This design was run with modified .lib files in place of the original ASAP7 PDK's. Gate delays, capacitances and power were changed (see the excerpt below), so these are not the results of the original ASAP7. The PDK's .lef, .gds and wire RC files are unchanged.

`config.mk`:
```
export PLATFORM = asap7
export DESIGN_NAME = alu_exec_wb
export DESIGN_NICKNAME = d
export VERILOG_FILES = /design/src/rtl/alu_exec_wb.sv
export SDC_FILE = /design/constraint.sdc
export NUM_CORES = 1
export LEC_CHECK = 0
export BC_NLDM_LIB_FILES = /design/modified/asap7sc7p5t_AO_RVT_FF_nldm_211120.lib /design/modified/asap7sc7p5t_INVBUF_RVT_FF_nldm_220122.lib /design/modified/asap7sc7p5t_OA_RVT_FF_nldm_211120.lib /design/modified/asap7sc7p5t_SIMPLE_RVT_FF_nldm_211120.lib /design/modified/asap7sc7p5t_SEQ_RVT_FF_nldm_220123.lib
export BUFFER_PORTS_ARGS = -buffer_cell BUFx2_ASAP7_75t_R
export CORE_ASPECT_RATIO = 1.25
export CORE_MARGIN = 2.5
export CORE_UTILIZATION = 62
export CORNER = BC
export DETAILED_ROUTE_END_ITERATION = 10
export GPL_TIMING_DRIVEN = 0
export PLACE_DENSITY = 0.81
export SETUP_SLACK_MARGIN = 20.0
export SLEW_MARGIN = 20
export SYNTH_ARGS = -nofsm -noshare
export SYNTH_HDL_FRONTEND = slang
export SYNTH_SLANG_ARGS = --single-unit
```
`constraint.sdc`:
```
# times in ps, capacitances in fF
create_clock -name clk -period 798 [get_ports clk]
set_clock_uncertainty 15 [all_clocks]
set_input_delay 159.6 -clock clk [delete_from_list [all_inputs] [get_ports clk]]
set_output_delay 159.6 -clock clk [all_outputs]
set_load 2 [all_outputs]
```
`src/rtl/alu_exec_wb.sv`:
```
// alu_exec_wb: execute/write-back stage; single-cycle ALU ops or 8-step shift-add MUL,
// result returned on the reg_group write port with a {Z,C,N} flag register.
module alu_exec_wb #(
  parameter int WIDTH   = 8,
  parameter int RADDR_W = 2
) (
  input  logic               clk,
  input  logic               rst_n,
  input  logic               start,
  input  logic [3:0]         op,
  input  logic [RADDR_W-1:0] sr_in,
  input  logic [RADDR_W-1:0] dr_in,
  input  logic [WIDTH-1:0]   s,
  input  logic [WIDTH-1:0]   d,
  output logic [RADDR_W-1:0] sr,
  output logic [RADDR_W-1:0] dr,
  output logic [WIDTH-1:0]   i,
  output logic               we,
  output logic               busy,
  output logic               done,
  output logic [2:0]         flags
);
  typedef enum logic [1:0] {IDLE, EXEC, MUL, WB} state_t;
  state_t               state_q, state_d;
  logic [WIDTH-1:0]     a_q, a_d, b_q, b_d, i_q, i_d, r;
  logic [3:0]           op_q, op_d;
  logic [RADDR_W-1:0]   sr_q, sr_d, dr_q, dr_d;
  logic [7:0]           cnt_q, cnt_d;
  logic [2*WIDTH-1:0]   p_q, p_d;
  logic [2:0]           flags_q, flags_d;
  logic [WIDTH:0]       alu;
  logic                 lat, mul_fin, upd, c;
  always_ff @(posedge clk or negedge rst_n) begin
    if (!rst_n) begin
      state_q <= IDLE;
      a_q     <= '0;
      b_q     <= '0;
      op_q    <= '0;
      sr_q    <= '0;
      dr_q    <= '0;
      cnt_q   <= '0;
      p_q     <= '0;
      i_q     <= '0;
      flags_q <= '0;
    end else begin
      state_q <= state_d;
      a_q     <= a_d;
      b_q     <= b_d;
      op_q    <= op_d;
      sr_q    <= sr_d;
      dr_q    <= dr_d;
      cnt_q   <= cnt_d;
      p_q     <= p_d;
      i_q     <= i_d;
      flags_q <= flags_d;
    end
  end
  always_comb begin
    state_d = state_q == IDLE ? (start ? (op == 4'd9 ? MUL : EXEC) : IDLE) :
              state_q == EXEC ? WB :
              state_q == MUL  ? (cnt_q == 8'd7 ? WB : MUL) : IDLE;
  end
  always_comb begin
    alu = {1'b0, b_q};
    case (op_q)
      4'd1:        alu = {1'b0, a_q} + {1'b0, b_q};
      4'd2, 4'd10: alu = {1'b0, a_q} - {1'b0, b_q};
      4'd3:        alu = {1'b0, a_q & b_q};
      4'd4:        alu = {1'b0, a_q | b_q};
      4'd5:        alu = {1'b0, a_q ^ b_q};
      4'd6:        alu = {1'b0, ~b_q};
      4'd7:        alu = {a_q, 1'b0};
      4'd8:        alu = {a_q[0], 1'b0, a_q[WIDTH-1:1]};
      default:     ;
    endcase
  end
  always_comb begin
    lat     = state_q == IDLE && start;
    a_d     = lat ? d : a_q;
    b_d     = lat ? s : b_q;
    op_d    = lat ? op : op_q;
    sr_d    = lat ? sr_in : sr_q;
    dr_d    = lat ? dr_in : dr_q;
    cnt_d   = state_q == MUL ? cnt_q + 8'd1 : 8'd0;
    // one partial product per cycle: bit cnt of B selects A shifted by cnt
    p_d     = lat ? '0 :
              state_q == MUL ? p_q + (b_q[cnt_q[2:0]] ? {{WIDTH{1'b0}}, a_q} << cnt_q[2:0] : '0) : p_q;
    mul_fin = state_q == MUL && cnt_q == 8'd7;
    upd     = (state_q == EXEC && op_q <= 4'd10) || mul_fin;
    r       = mul_fin ? p_d[WIDTH-1:0] : alu[WIDTH-1:0];
    c       = mul_fin ? |p_d[2*WIDTH-1:WIDTH] : alu[WIDTH];
    flags_d = upd ? {r == '0, c, r[WIDTH-1]} : flags_q;
    i_d     = upd && op_q != 4'd10 ? r : i_q;
  end
  always_comb begin
    sr    = state_q == IDLE ? sr_in : sr_q;
    dr    = state_q == IDLE ? dr_in : dr_q;
    we    = state_q == WB && op_q <= 4'd9;
    done  = state_q == WB;
    busy  = state_q != IDLE;
    i     = i_q;
    flags = flags_q;
  end
endmodule

```
`asap7_excerpts/config.mk`:
```
# Excerpt of asap7/config.mk
# The design's config.mk overrides what is set with ?=.
export DONT_USE_CELLS          = *x1p*_ASAP7* *xp*_ASAP7*
export DONT_USE_CELLS          += SDF* ICG*
export MIN_ROUTING_LAYER       ?= M2
export MIN_CLK_ROUTING_LAYER   ?= M4
export MAX_ROUTING_LAYER       ?= M7
```
`asap7_excerpts/tech.lef`:
```
# Excerpt of asap7/lef/asap7_tech_1x_201209.lef
LAYER M2
  TYPE ROUTING ;
  DIRECTION HORIZONTAL ;
  WIDTH 0.018 ;
  PITCH 0.045 0.036 ;
END M2
LAYER M3
  TYPE ROUTING ;
  DIRECTION VERTICAL ;
  PITCH 0.036 ;
  WIDTH 0.018 ;
END M3
LAYER M4
  TYPE ROUTING ;
  DIRECTION HORIZONTAL ;
  PITCH 0.048 ;
  WIDTH 0.024 ;
END M4
LAYER M5
  TYPE ROUTING ;
  DIRECTION VERTICAL ;
  PITCH 0.048 ;
  WIDTH 0.024 ;
END M5
LAYER M6
  TYPE ROUTING ;
  DIRECTION HORIZONTAL ;
  PITCH 0.064 ;
  WIDTH 0.032 ;
END M6
LAYER M7
  TYPE ROUTING ;
  DIRECTION VERTICAL ;
  PITCH 0.064 ;
  WIDTH 0.032 ;
  TYPE ROUTING ;
  DIRECTION VERTICAL ;
END M7
# Excerpt of asap7/lef/asap7sc7p5t_28_R_1x_220121a.lef
SITE asap7sc7p5t
  CLASS CORE ;
  SIZE 0.054 BY 0.270 ;
END asap7sc7p5t
```
`asap7_excerpts/setRC.tcl`:
```
# Excerpt of asap7/setRC.tcl
# kohm/um and fF/um, for estimates until the routed wires are extracted.
set_layer_rc -layer M2 -resistance 4.62311E-02 -capacitance 1.84542E-01
set_layer_rc -layer M3 -resistance 3.63251E-02 -capacitance 1.53955E-01
set_layer_rc -layer M4 -resistance 2.03083E-02 -capacitance 1.89434E-01
set_layer_rc -layer M5 -resistance 1.93005E-02 -capacitance 1.71593E-01
set_layer_rc -layer M6 -resistance 1.18619E-02 -capacitance 1.76146E-01
set_layer_rc -layer M7 -resistance 1.25311E-02 -capacitance 1.47030E-01
set_wire_rc -signal -resistance 3.23151E-02 -capacitance 1.73323E-01
set_wire_rc -clock -resistance 5.13971E-02 -capacitance 1.44549E-01
```
`asap7_excerpts/modified/cells.lib`:
```
/* modified .lib: these are not the original PDK's values */
/* Excerpt of the modified library that the flow read. It holds, for a selection of cell families,
   the type with the most total area after synthesis (run 1). Some cells of the worst setup path
   after synthesis (run 1) are included. Some of that path's arcs have their delay table, with only
   the index points near the path's slews and loads. Of an arc's conditions, only those that set its
   delay on the path are kept. The other tables are samples, cut to their first index points. Units
   and nominal conditions, the same in each file, are given once. Other cells, attributes and tables
   are omitted. */
/* /design/modified/asap7sc7p5t_AO_RVT_FF_nldm_211120.lib (modified) */
library (asap7sc7p5t_AO_RVT_FF_nldm_211120) {
  delay_model : table_lookup;
  capacitive_load_unit (1,ff);
  leakage_power_unit : "1pW";
  time_unit : "1ps";
  voltage_unit : "1V";
  nom_voltage : 0.77;
  lu_table_template (delay_template_7x7_x1) {
    variable_1 : input_net_transition;
    variable_2 : total_output_net_capacitance;
  }
  power_lut_template (power_template_7x7_x1) {
    variable_1 : input_transition_time;
    variable_2 : total_output_net_capacitance;
  }
  cell (AO21x1_ASAP7_75t_R) {
    area : 0.08748;
    leakage_power () {
      value : 91.0368;
    }
    pin (Y) {
      direction : output;
      function : "(A1 * A2) + (B)";
      timing () {
        related_pin : "A2";
        timing_sense : positive_unate;
        timing_type : combinational;
        cell_rise (delay_template_7x7_x1) {
          index_1 ("10, 20, 40");
          index_2 ("1.44, 2.88");
          values ( \
            "16.0403, 20.1113", \
            "18.2661, 22.3658", \
            "20.9522, 25.113" \
          );
        }
      }
      internal_power () {
        related_pin : "B";
        when : "(!A1 * !A2)";
        rise_power (power_template_7x7_x1) {
          index_1 ("5, 10");
          index_2 ("0.72, 1.44, 2.88");
          values ( \
            "0.0884397, 0.0926003, 0.0962085", \
            "0.0841932, 0.0876168, 0.0913514" \
          );
        }
      }
    }
    pin (A1) {
      direction : input;
      capacitance : 0.545607;
    }
    pin (A2) {
      direction : input;
      capacitance : 0.558072;
    }
    pin (B) {
      direction : input;
      capacitance : 0.558327;
    }
  }
}
/* /design/modified/asap7sc7p5t_INVBUF_RVT_FF_nldm_220122.lib (modified) */
library (asap7sc7p5t_INVBUF_RVT_FF_nldm_211120) {
  lu_table_template (delay_template_7x7_x1) {
    variable_1 : input_net_transition;
    variable_2 : total_output_net_capacitance;
  }
  cell (BUFx2_ASAP7_75t_R) {
    area : 0.0729;
    leakage_power () {
      value : 100.025;
    }
    pin (Y) {
      direction : output;
      function : "A";
      timing () {
        related_pin : "A";
        timing_sense : positive_unate;
        timing_type : combinational;
        cell_rise (delay_template_7x7_x1) {
          index_1 ("10, 20, 40");
          index_2 ("2.88, 5.76, 11.52");
          values ( \
            "24.1888, 30.139, 41.3889", \
            "28.1303, 34.0654, 45.3138", \
            "33.6168, 39.5715, 50.9272" \
          );
        }
      }
    }
    pin (A) {
      direction : input;
      capacitance : 0.502027;
    }
  }
  cell (INVx1_ASAP7_75t_R) {
    area : 0.04374;
    leakage_power () {
      value : 19.8959;
    }
    pin (Y) {
      direction : output;
      function : "!A";
      timing () {
        related_pin : "A";
        timing_sense : negative_unate;
        timing_type : combinational;
        cell_rise (delay_template_7x7_x1) {
          index_1 ("10, 20, 40, 80, 160");
          index_2 ("0.72, 1.44, 2.88");
          values ( \
            "10.118, 13.4218, 19.2599", \
            "13.2901, 17.6785, 24.5937", \
            "17.7214, 23.5409, 32.8043", \
            "23.8189, 31.809, 44.1573", \
            "32.7005, 43.3071, 59.7598" \
          );
        }
      }
    }
    pin (A) {
      direction : input;
      capacitance : 0.587996;
    }
  }
}
/* /design/modified/asap7sc7p5t_OA_RVT_FF_nldm_211120.lib (modified) */
library (asap7sc7p5t_OA_RVT_FF_nldm_211120) {
  lu_table_template (delay_template_7x7_x1) {
    variable_1 : input_net_transition;
    variable_2 : total_output_net_capacitance;
  }
  cell (OA21x2_ASAP7_75t_R) {
    area : 0.10206;
    leakage_power () {
      value : 126.681;
    }
    pin (Y) {
      direction : output;
      function : "(A1 * B) + (A2 * B)";
      timing () {
        related_pin : "B";
        timing_sense : positive_unate;
        timing_type : combinational;
        when : "(A1 * !A2)";
        cell_rise (delay_template_7x7_x1) {
          index_1 ("5, 10, 20, 40");
          index_2 ("1.44, 2.88, 5.76");
          values ( \
            "25.953, 30.0344, 37.0403", \
            "27.4219, 31.5008, 38.5072", \
            "30.2906, 34.3637, 41.3757", \
            "34.7408, 38.9202, 46.0366" \
          );
        }
      }
    }
    pin (A1) {
      direction : input;
      capacitance : 0.766763;
    }
    pin (A2) {
      direction : input;
      capacitance : 0.804128;
    }
    pin (B) {
      direction : input;
      capacitance : 0.789038;
    }
  }
}
/* /design/modified/asap7sc7p5t_SIMPLE_RVT_FF_nldm_211120.lib (modified) */
library (asap7sc7p5t_SIMPLE_RVT_FF_nldm_250407) {
  lu_table_template (delay_template_7x7) {
    variable_1 : input_net_transition;
    variable_2 : total_output_net_capacitance;
  }
  power_lut_template (power_template_7x7) {
    variable_1 : input_transition_time;
    variable_2 : total_output_net_capacitance;
  }
  cell (AND2x2_ASAP7_75t_R) {
    area : 0.08748;
    cell_leakage_power : 69.456;
    leakage_power () {
      value : 69.456;
    }
    pin (Y) {
      direction : output;
      function : "(A * B)";
      timing () {
        related_pin : "A";
        timing_sense : positive_unate;
        timing_type : combinational;
        cell_rise (delay_template_7x7) {
          index_1 ("5, 10");
          index_2 ("1.44, 2.88, 5.76");
          values ( \
            "25.6547, 30.0475, 37.6252", \
            "27.367, 31.7557, 39.3234" \
          );
        }
      }
    }
    pin (A) {
      direction : input;
      capacitance : 0.520285;
    }
    pin (B) {
      direction : input;
      capacitance : 0.53085;
    }
  }
  cell (FAx1_ASAP7_75t_R) {
    area : 0.20412;
    pin (CON) {
      direction : output;
      function : "(!A * !B) + (!A * !CI) + (!B * !CI)";
      timing () {
        related_pin : "CI";
        timing_sense : negative_unate;
        timing_type : combinational;
        when : "(A * !B)";
        cell_fall (delay_template_7x7) {
          index_1 ("10, 20");
          index_2 ("1.44, 2.88");
          values ( \
            "25.7341, 35.6568", \
            "30.7198, 40.6695" \
          );
        }
      }
    }
    pin (SN) {
      direction : output;
      function : "(A * B * !CI) + (A * !B * CI) + (!A * B * CI) + (!A * !B * !CI)";
    }
    pin (A) {
      direction : input;
      capacitance : 1.98198;
    }
    pin (B) {
      direction : input;
      capacitance : 2.17472;
    }
    pin (CI) {
      direction : input;
      capacitance : 1.60175;
    }
  }
  cell (MAJx2_ASAP7_75t_R) {
    area : 0.13122;
    cell_leakage_power : 84.7251;
    leakage_power () {
      value : 84.7251;
    }
    pin (Y) {
      direction : output;
      function : "(A * B) + (A * C) + (B * C)";
    }
    pin (A) {
      direction : input;
      capacitance : 0.640286;
    }
    pin (B) {
      direction : input;
      capacitance : 1.21318;
    }
    pin (C) {
      direction : input;
      capacitance : 1.04475;
    }
  }
  cell (NAND2x1_ASAP7_75t_R) {
    area : 0.08748;
    cell_leakage_power : 70.8321;
    leakage_power () {
      value : 70.8321;
    }
    pin (Y) {
      direction : output;
      function : "(!A) + (!B)";
      timing () {
        related_pin : "A";
        timing_sense : negative_unate;
        timing_type : combinational;
        cell_rise (delay_template_7x7) {
          index_1 ("5, 10");
          index_2 ("0.72, 1.44");
          values ( \
            "9.61613, 12.0989", \
            "11.6485, 14.1462" \
          );
        }
      }
    }
    pin (A) {
      direction : input;
      capacitance : 1.00345;
    }
    pin (B) {
      direction : input;
      capacitance : 1.00491;
    }
  }
  cell (NOR2x1_ASAP7_75t_R) {
    area : 0.08748;
    cell_leakage_power : 50.0015;
    leakage_power () {
      value : 50.0015;
    }
    pin (Y) {
      direction : output;
      function : "(!A * !B)";
      timing () {
        related_pin : "A";
        timing_sense : negative_unate;
        timing_type : combinational;
        cell_rise (delay_template_7x7) {
          index_1 ("5, 10");
          index_2 ("0.72, 1.44");
          values ( \
            "8.3746, 10.7062", \
            "9.87886, 12.2849" \
          );
        }
      }
    }
    pin (A) {
      direction : input;
      capacitance : 1.29643;
    }
    pin (B) {
      direction : input;
      capacitance : 1.31399;
    }
  }
  cell (OR3x1_ASAP7_75t_R) {
    area : 0.08748;
    cell_leakage_power : 44.4121;
    leakage_power () {
      value : 44.4121;
    }
    pin (Y) {
      direction : output;
      function : "(A) + (B) + (C)";
      timing () {
        related_pin : "B";
        timing_sense : positive_unate;
        timing_type : combinational;
        cell_fall (delay_template_7x7) {
          index_1 ("5, 10, 20, 40");
          index_2 ("0.72, 1.44");
          values ( \
            "28.6332, 32.4543", \
            "30.2095, 34.0206", \
            "33.4875, 37.2954", \
            "38.7214, 42.6547" \
          );
        }
      }
    }
    pin (A) {
      direction : input;
      capacitance : 0.790971;
    }
    pin (B) {
      direction : input;
      capacitance : 0.741956;
    }
    pin (C) {
      direction : input;
      capacitance : 0.781984;
    }
  }
  cell (TIEHIx1_ASAP7_75t_R) {
    area : 0.04374;
    cell_leakage_power : 0.536205;
    leakage_power () {
      value : 0.536205;
    }
    pin (H) {
      direction : output;
      function : "1";
    }
  }
  cell (XNOR2x2_ASAP7_75t_R) {
    area : 0.16038;
    cell_leakage_power : 103.425;
    leakage_power () {
      value : 103.425;
    }
    pin (Y) {
      direction : output;
      function : "(A * B) + (!A * !B)";
      timing () {
        related_pin : "B";
        timing_sense : non_unate;
        timing_type : combinational;
        cell_rise (delay_template_7x7) {
          index_1 ("5, 10, 20");
          index_2 ("2.88, 5.76");
          values ( \
            "27.0642, 31.9386", \
            "28.8169, 33.6972", \
            "31.9764, 36.8604" \
          );
        }
      }
      internal_power () {
        related_pin : "B";
        rise_power (power_template_7x7) {
          index_1 ("5, 10");
          index_2 ("1.44, 2.88, 5.76");
          values ( \
            "1.05063, 1.06721, 1.08128", \
            "1.0406, 1.05618, 1.07112" \
          );
        }
      }
    }
    pin (A) {
      direction : input;
      capacitance : 0.963194;
    }
    pin (B) {
      direction : input;
      capacitance : 0.902763;
    }
  }
}
/* /design/modified/asap7sc7p5t_SEQ_RVT_FF_nldm_220123.lib (modified) */
library (asap7sc7p5t_SEQ_RVT_FF_nldm_220123) {
  lu_table_template (delay_template_7x7) {
    variable_1 : input_net_transition;
    variable_2 : total_output_net_capacitance;
  }
  power_lut_template (passive_power_template_7x1) {
    variable_1 : input_transition_time;
  }
  cell (DFFASRHQNx1_ASAP7_75t_R) {
    area : 0.37908;
    leakage_power () {
      value : 217.365;
    }
    pin (QN) {
      direction : output;
      function : "IQN";
      timing () {
        related_pin : "CLK";
        timing_sense : non_unate;
        timing_type : rising_edge;
        cell_fall (delay_template_7x7) {
          index_1 ("5, 10");
          index_2 ("2.88, 5.76");
          values ( \
            "77.1484, 93.0433", \
            "79.6859, 95.5761" \
          );
        }
      }
    }
    pin (CLK) {
      direction : input;
      capacitance : 0.488057;
      internal_power () {
        when : "(!D * !RESETN * !SETN * !QN)";
        rise_power (passive_power_template_7x1) {
          index_1 ("5, 10, 20");
          values ( \
            "0.21408, 0.210982, 0.207982" \
          );
        }
      }
    }
    pin (D) {
      direction : input;
      capacitance : 0.604726;
    }
    pin (RESETN) {
      direction : input;
      capacitance : 0.778822;
    }
    pin (SETN) {
      direction : input;
      capacitance : 1.12953;
    }
    ff (IQN,IQNN) {
      clear : "!SETN";
      clocked_on : "CLK";
      next_state : "!D";
      preset : "!RESETN";
    }
  }
}
```
(results with the modified .lib)
# Yosys cells after proc, flatten, opt, wreduce, memory -nomap -nowiden
# Cells that the tools add are included.
# word_totals
register_bits	61
inputBits	27
out_inout_bits	18
wordCells	65
# classes
addsub	4
magnitude_cmp	3
eq_ne	15
shifts	1
muxes	17
bitwise_logic	4
n_reduce_logical	11
# ops
operator	count
case mux 9 bit (8 select lines)	1
2-to-1 mux 16 bit	3
adder 16 bit	1
== test 4 x 3 -> 1 bit (second input constant)	4
2-to-1 mux 8 bit	2
left shift 8 x 3 -> 16 bit	1
2-to-1 mux 2 bit	7
== test 4 bit (second input constant)	3
adder 8 x 8 -> 9 bit	1
subtractor 8 x 8 -> 9 bit	1
adder 8 x 1 -> 8 bit (second input constant)	1
bitwise AND 8 bit	1
== test 4 x 2 -> 1 bit (second input constant)	2
== test 8 x 3 -> 1 bit (second input constant)	1
<= comparator 4 bit (second input constant)	2
zero test 8 bit	1
inverter 8 bit	1
OR 8 bit	1
OR reduction 8 bit	1
bitwise XOR 8 bit	1
logical AND 1 bit	5
== test 2 bit (second input constant)	2
== test 4 x 1 -> 1 bit (second input constant)	1
< comparator 3 x 4 -> 1 bit (second input constant)	1
other kinds (8)	10

# Longest topological paths before layout
# Gate-level depths: netlist (run 1).
# logic_depth
depth_word	8
ltp_mapped	16
mapped_depth_nobuf	15

# Worst setup path after synthesis (run 1)
# Ideal clock, no wire load.
# synth_path
kind	reg2reg
start	register op_q[1]
end	register flags_q[1], in the netlist flags[1]
setup_time_ps	24.7
arrival_ps	556.7
t_required_ps	758.3
path_slack_ps	201.6
stages_incl_launch_ff	17
path_buffers	1
synth_period_minus_slack_ps	596.4
cell_sequence	DFFASRHQNx1 INVx1 BUFx2 AO21x1 XNOR2x2 MAJx2 AO21x1 FAx1 MAJx2 MAJx2 MAJx2 MAJx2 OR3x1 INVx1 OR5x1 OA21x2 OA21x2
# synth_via
elab_chain_cells	4
elab_cells_between_ends	15
cone_classes	order compare (1); eq/ne (9); mux (2); reduce/logical (3)
# synth_lines
element	line_no	text
from (decl)	26	logic [3:0] op_q, op_d;
from (signal assigned)	49	op_q <= op_d;
== test 4 x 2 -> 1 bit or == test 4 bit (tied branches)	65	case (op_q)
OR reduction 2 bit	65	
case mux 9 bit (8 select lines)	65	
2-to-1 mux 1 bit	91	c = mul_fin ? |p_d[2*WIDTH-1:WIDTH] : alu[WIDTH];
to (signal assigned)	55	flags_q <= flags_d;
to (decl)	30	logic [2:0] flags_q, flags_d;
# Several ways; a longest one is shown, not always the timed one.
# A chain may end at the register's enable or synchronous reset.

# Final worst setup path (run 1)
# layout_path
start	register cnt_q[1]
end	register flags_q[1], in the netlist flags[1]
# layout_via
elab_chain_cells	8
elab_cells_between_ends	12
cone_classes	add/sub (1); eq/ne (1); shift (1); mux (6); reduce/logical (3)
# layout_lines
element	line_no	text
from (decl)	28	logic [7:0] cnt_q, cnt_d;
from (signal assigned)	52	cnt_q <= cnt_d;
binary-select mux 1 bit (select 3 bit)	87	state_q == MUL ? p_q + (b_q[cnt_q[2:0]] ? {{WIDTH{1'b0}}, a_q} << cnt_q[2:0] : '0) : p_q;
2-to-1 mux 1 bit (not written as such)	87	
2-to-1 mux 16 bit *	87	
adder 16 bit *	87	
2-to-1 mux 16 bit *	87	
2-to-1 mux 16 bit *	86	p_d = lat ? '0 :
named net p_d[11]	29	logic [2*WIDTH-1:0] p_q, p_d;
OR reduction 8 bit *	91	
2-to-1 mux 1 bit *	91	
# Mark *: on every way through the listed nets, which the timed path passes. The rest lies on a longest branch. The select of a mux whose other input is x is not followed.

# The excerpt's cells in the synthesized netlist (run 1)
# synth_cells_by_type
cell	count	total_area_um2
DFFASRHQNx1	61	23.124
AO21x1	69	6.036
XNOR2x2	36	5.774
AND2x2	62	5.424
NAND2x1	42	3.674
OR3x1	37	3.237
BUFx2	42	3.062
OA21x2	29	2.960
NOR2x1	28	2.449
INVx1	55	2.406
MAJx2	13	1.706
FAx1	2	0.408
TIEHIx1	1	0.044
types not in the excerpt (34)	240	32.134
all cells	717	92.437

# Slew, load and delay along the worst setup path after synthesis (run 1)
# Ideal clock, no wire load.
# synth_path_start
kind	reg2reg
launch_clock_arrival_ps	0.0
# synth_path_arcs
cell	arc	edges	input_transition_ps	fanout	output_load_fF	arc_delay_ps	t_out_ps
DFFASRHQNx1	CLK->QN	rise->fall	0.0	5	3.13	76.0	76.0
INVx1	A->Y	fall->rise	46.3	3	1.46	25.0	101.0
BUFx2	A->Y	rise->rise	30.3	10	6.20	37.8	138.7
AO21x1	A1->Y	rise->rise	31.5	1	0.90	16.4	155.1
XNOR2x2	B->Y	rise->rise	9.3	2	3.37	29.4	184.5
MAJx2	B->Y	rise->rise	18.0	2	1.03	35.4	219.9
AO21x1	A2->Y	rise->rise	14.0	1	1.60	17.4	237.3
FAx1	CI->CON	rise->fall	13.0	2	2.17	32.2	269.5
MAJx2	B->Y	fall->fall	56.9	1	1.04	54.2	323.7
MAJx2	C->Y	fall->fall	14.7	2	2.18	38.6	362.3
MAJx2	B->Y	fall->fall	18.5	1	1.04	39.4	401.8
MAJx2	C->Y	fall->fall	14.6	2	1.30	36.0	437.8
OR3x1	B->Y	fall->fall	15.3	1	0.59	31.3	469.0
INVx1	A->Y	fall->rise	13.4	1	0.61	10.6	479.7
OR5x1	D->Y	rise->rise	12.1	1	0.79	25.0	504.6
OA21x2	B->Y	rise->rise	12.9	1	0.79	26.4	531.1
OA21x2	B->Y	rise->rise	11.9	1	0.60	25.6	556.7
# synth_path_end
arrival_ps	556.7
t_required_ps	758.3
path_slack_ps	201.6

(results with the modified .lib)
==> results of run 1 <==
==> worst register-to-register path, delay by kind of cell (launching register included) <==
family                 cells  stage delay (ps)
flip-flops                 1               87
AO/OA/AOI/OAI              4              159
XOR/XNOR                   1               45
buffers and inverters      2               88
AND/OR/NAND/NOR            6              260
==> cell type report <==
type	instances	area share, %
flip-flops and latches	61	22.25
tie cells	61	2.567
plain buffers	49	3.703
clock inverters	4	0.5471
clock buffers	12	2.146
multi-input cells	549	60.50
repair buffers	44	3.100
well taps	98	2.749
inverters	57	2.441
==> routing by layer <==
layer  GRT usage (%)  part of all wire [%]  vias to the layer above
M3             20.33                    55                      498
M2             17.36                    32                     4086
M7                 0                     0                        -
M4             2.479                   9.5                       61
M5             2.100                   3.4                        0
M1                 -                     -                     2733
M6                 0                     0                        0
==> worst paths after layout <==
path                            end  slack, ps      from
max in group asynchronous   op_q[2]        631     rst_n
setup / recovery           flags[1]        141  cnt_q[1]
setup reg to reg           flags[1]        141  cnt_q[1]
hold / removal                 i[7]         44      i[7]
min in group asynchronous   p_q[14]         91     rst_n
hold reg to reg                i[7]         44      i[7]
==> stage by stage <==
stage | instances | cell area (sq um) | setup slack (ps) | hold slack [ps]
after floorplan | 777 | 95.06 | 201.6 | 41.25
final | 935 | 103.9 | 140.5 | 43.70
after CTS | 935 | 103.9 | 148.5 | 43.63
after global placement | 919 | 101.1 | 157.5 | 42.92
after global routing | 935 | 103.9 | 131.6 | 45.35
after detailed placement | 919 | 101.1 | 155.2 | 43.51
==> registers in the layout, indices dropped and copies added (netlist names) <==
| name | count |
|---|---|
| p_q | 16 |
| i | 8 |
| op_q | 4 |
| a_q | 8 |
| flags | 3 |
| dr_q | 2 |
| cnt_q | 8 |
| b_q | 8 |
| sr_q | 2 |
| state_q | 2 |
==> Yosys cell counts, drive strengths merged, types with 4 or more instances <==
library cell	instances	area, sq um
OR5	9	1.050
OA22	5	0.7290
AOI211	5	0.8748
AND5	7	0.8165
AO22	4	0.5395
AO31	5	1.166
AND2	64	5.715
OR2	16	1.400
AOI21	19	2.216
AND4	10	1.021
OR4	14	1.443
OA211	15	1.750
XNOR2	36	5.774
XOR2	13	2.085
BUF	49	3.849
AO32	7	0.8165
INV	57	2.537
DFFASRHQN	61	23.12
AOI22	6	0.8748
OAI21	12	1.400
NOR2	28	2.449
AO21	70	6.138
AO211	17	3.966
NAND3	6	0.9623
NAND2	42	3.674
OA21	29	2.960
OA31	10	2.187
AND3	28	2.464
AO221	11	1.604
MAJ	13	1.706
OR3	37	3.237
==> where the power goes <==
group          switching (mW)  total (mW)  internal, mW
Sequential             0.0338       0.143         0.109
Combinational           0.558        1.01         0.451
Clock                  0.0484       0.103        0.0549
Total                   0.641        1.26         0.615
==> cells by family after synthesis <==
kind of cell,after synthesis,share of synthesized area [%]
adder cells (fa/ha/maj),15,2.287
flip-flops,61,25.02
XOR/XNOR,49,8.502
AO/OA/AOI/OAI,222,30.68
other,1,0.04732
AND/OR/NAND/NOR,263,26.56
buffers and inverters,106,6.909
==> impl_metrics.toml, run 1 <==
[run_status]
status = "finished clean"

[routing]
num_vias = 7378
remaining_drc_errors = 0
m2_routed_length_um = 711
drt_wl_total_um = 2215
drt_iter0_markers = 163
detail_route.wl_per_cell_um = 2.369
firstDrtPassIters = 4
detailroute.wirelength.m4_um = 210
vias_per_cell = 7.891
routed-wl-m3_um = 1216
antenna_violating_nets_post_route = 0

[cells_and_area]
mostFrequentLayoutCell = "BUFx2"
most_used_cells_in_the_layout_excluding_fill_and_tap_cells = "85 x BUFx2, 69 x AO21x1, 62 x AND2x2"
finalCoreUtilization_pct = 72.38
syn2layout_area_growth_pct = 12.45
antenna-diode-count = 0
seqCellArea_sq_um = 23.12
num-fill-cells = 807
finalNetCount = 861
layout_cell_share_with_drive_strength_beyond_1_pct = 40.74
multi_input_comb_area_sq_um = 62.88

[timing]
max_clock_freq_ghz = 1.521
setup_violations = 0
timing_worst_slew_pin_value_ps = 196.2
tns_ps = 0
final-hold-violation-count = 0
period_share_pct = 82.39
grt_setup_unrepaired = "no"
period_needed_ps = 657.5
report.final.slew_viol_count = 0
max_slew_margin_pct = 38.69

[critical_path]
reg2reg_path_depth = 13
timing.setup.critical_path_class = "register to register"
critical_path.slowest_cell = "DFFASRHQNx1"
worstPathCellList = "INVx1 > NAND2x1 > OAI21x1 > BUFx6f > AOI22x1 > XNOR2x2 > OR4x1 > OA211x2 > AND2x2 > OR5x1 > AND3x2 > OR5x1 > OA21x2"
cp.depth = 13
critical-path-top-delay-family = "simple AND/OR/NAND/NOR gates"
max_stage_delay_ps = 87
req_time_crit_path_ps = 848
startpoint_type = "register"
path_common_cell = "OR5x1"
worst_setup_path_end_kind = "register"
worst_ep_arrival_time_ps = 707
timing.critical_path.buf_inv = 2
critical_path_peak_fanout = 10

[cts]
cts.reportedPaths.clkPinSlew_ps = 24
clock_latency_of_the_later_clocked_register_in_the_worst_skew_pair_ps = 70
cts.repair.resized = 0
htree_levels = 3
cts.sinks = 61
cts_setup_buffers = 0
clock_root_cell = "BUFx4"
numCtsBuffers = 9
cts_buffer_depth = 2
tritoncts = "built"
cts_hold_buf = 0

[die]
core_area_sq_um = 143.6
die_w_um = 15.92
floorplan.die.height_um = 18.65
effective_utilization_at_floorplan_pct = 64.37
area_of_the_die_sq_um = 296.9
row_count = 49
ioPinCount = 45

[pwr]
cellPowerDensity_nw_per_um2 = 12080
worst_ir_drop_vdd_mv = 5.083
cellLeakagePower_nw = 55.36
overall_power_after_layout_mw = 1.256

[grt]
overall_fraction_of_global_route_tracks_in_use_pct = 8.837
pin_count_of_the_biggest_net_entering_global_routing = 62
vias_in_the_first_global_route = 6716
globalRoute.totalOverflow = 0
grt_pass1_wl_um = 3414

[synthesis]
fraction_of_the_yosys_area_taken_by_sequential_cells_pct = 25.02
asyncSetResetFlopFracSynth_pct = 100.0
post_syn_area_sq_um = 92.44
synth.avg_cell_area_sq_um = 0.1289
primary_flip_flop_cell_chosen_by_synthesis_mapping = "DFFASRHQNx1"
synthDistinctLibCells = 47
syn-instance-count = 717
yosysWarnings = 1
synth-seq-cells = 61

[flow_run]
maxCapViolations = 0

[min_path]
min_path_cells = 1
hp-class = "register to register"

[place]
place.port_buffers = 44
place.detailed.hpwl_um = 1725
routabilityCongestion = 0.5829
Note: power is estimated with default switching activity, not from simulation.
==> run 2, diff against run 1 <==
==> constraint.sdc (replaced) <==
# times in ps, capacitances in fF
create_clock -name clk -period 640 [get_ports clk]
set_clock_uncertainty 15 [all_clocks]
set_input_delay 128 -clock clk [delete_from_list [all_inputs] [get_ports clk]]
set_output_delay 128 -clock clk [all_outputs]
set_load 2 [all_outputs]
(results with the modified .lib)
==> impl_metrics.toml, run 2 (same netlist as run 1, synthesis figures left out) <==
[run_status]
status = "finished clean"

[die]
core_area_sq_um = 143.6
area_of_the_die_sq_um = 296.9
die_w_um = 15.92
floorplan.die.height_um = 18.65
effective_utilization_at_floorplan_pct = 64.37
ioPinCount = 45
row_count = 49

[cts]
tritoncts = "built"
clock_root_cell = "BUFx4"
cts.sinks = 61
numCtsBuffers = 9
clock_latency_of_the_later_clocked_register_in_the_worst_skew_pair_ps = 70
cts.reportedPaths.clkPinSlew_ps = 25
cts_buffer_depth = 2
htree_levels = 3

[timing]
period_share_pct = 95.78
whs_ps = 43.71
grt_setup_unrepaired = "no"
setup_violations = 0
report.final.slew_viol_count = 0
tns_ps = 0
period_needed_ps = 613.0
max_slew_margin_pct = 38.05
timing_worst_slew_pin_value_ps = 198.2
max_clock_freq_ghz = 1.631
final-hold-violation-count = 0

[cells_and_area]
largest-register = "p_q"
largest_register_ffs = 16
finalNetCount = 907
layout_cell_share_with_drive_strength_beyond_1_pct = 43.94
finalCoreUtilization_pct = 75.41
syn2layout_area_growth_pct = 17.15
most_used_cells_in_the_layout_excluding_fill_and_tap_cells = "84 x BUFx2, 69 x AO21x1, 62 x AND2x2"
finish.instance_area_sq_um = 108.3
antenna-diode-count = 0
mostFrequentLayoutCell = "BUFx2"

[routing]
m2_routed_length_um = 725
routed-wl-m3_um = 1275
vias_per_cell = 7.856
drt_iter0_markers = 153
antenna_violating_nets_post_route = 0
num_vias = 7707
detailroute.wirelength.m4_um = 217
firstDrtPassIters = 4
detail_route.wl_per_cell_um = 2.325
remaining_drc_errors = 0
drt_wl_total_um = 2281

[critical_path]
critical_path_peak_fanout = 7
req_time_crit_path_ps = 690
worst_ep_arrival_time_ps = 663
timing.setup.critical_path_class = "register to register"
timing.rr.start = "cnt_q[0]"
crit_start = "cnt_q[0]"
startpoint_type = "register"
worst_setup_path_end_kind = "register"

[grt]
vias_in_the_first_global_route = 6845
globalRoute.totalOverflow = 0
grt_pass1_wl_um = 3458
pin_count_of_the_biggest_net_entering_global_routing = 62
overall_fraction_of_global_route_tracks_in_use_pct = 8.945

[place]
place.detailed.hpwl_um = 1725
place.port_buffers = 44
dpl-instance-area_sq_um = 101.1
routabilityCongestion = 0.5829

[pwr]
cellLeakagePower_nw = 61.55
cellPowerDensity_nw_per_um2 = 15010
worst_ir_drop_vdd_mv = 5.990
overall_power_after_layout_mw = 1.626

[flow_run]
maxCapViolations = 0

[min_path]
hold_path.startpoint = "i[7]"
hp-class = "register to register"
-- run 2: cell count changes in the layout (fill, tap and decap cells not counted), sizes merged --
cell / before / now
BUF: 105 / 151
-- run 2: critical path: stages (launching register included) --
cell and delay [ps]:
DFFASRHQNx1 79, BUFx6f 32, BUFx3 23, AND2x2 27, AO21x1 19, OR4x1 52, AO21x1 25, AO22x2 27
OR3x1 38, OA22x2 42, OA211x2 47, OR4x2 47, OR4x1 45, OR5x1 53, OA21x2 34
-- run 2: layout make-up --
| class | count | area (sq um) |
|---|---|---|
| Fill cell | 780 | 35.31 |
| Clock buffer | 12 | 2.231 |
| Inverter | 57 | 2.552 |
| Tap cell | 98 | 2.858 |
| Clock inverter | 4 | 0.5686 |
| Multi-Input combinational cell | 549 | 62.88 |
| Sequential cell | 61 | 23.12 |
| Tie cell | 61 | 2.668 |
| Timing Repair Buffer | 90 | 7.407 |
| Buffer | 49 | 3.995 |
-- run 2: worst paths after layout --
kind	end	slack [ps]	depth (start not counted)
worst max-delay path	flags[1]	27	14
worst min-delay path	i[7]	44	1
worst max register to register	flags[1]	27	14
worst min register to register	i[7]	44	1
max in group asynchronous	p_q[1]	504	1
min in group asynchronous	p_q[14]	57	1
-- run 2: stage by stage --
stage / instances / setup WS [ps]
finish: 981 / 27.03
global route: 981 / 18.96
CTS: 950 / 20.82
detailed placement: 919 / -2.783
global placement: 919 / -0.4676
floorplan: 777 / 43.61
-- run 2: report_power, final --
part	total (mW)	internal, mW	switching [mW]
combinational	1.32	0.604	0.719
clock	0.129	0.0684	0.0605
sequential	0.174	0.136	0.0373
-- run 2: timing repair --
item / in CTS / in global routing
setup buffers: 15 / 30
resized for setup: 3 / 3
cloned: 0 / 1
pin swaps: 4 / 13
setup endpoints to repair: 1 / 1
hold buffers: 0 / 0
-- run 2: layer usage --
layer	vias up	GRT usage [%]	part of all wire [%]
M4	49	2.465	9.5
M7	-	0	0
M6	0	0	0
M5	0	2.020	2.8
M2	4305	17.55	32
M1	2825	-	-
M3	528	20.70	56
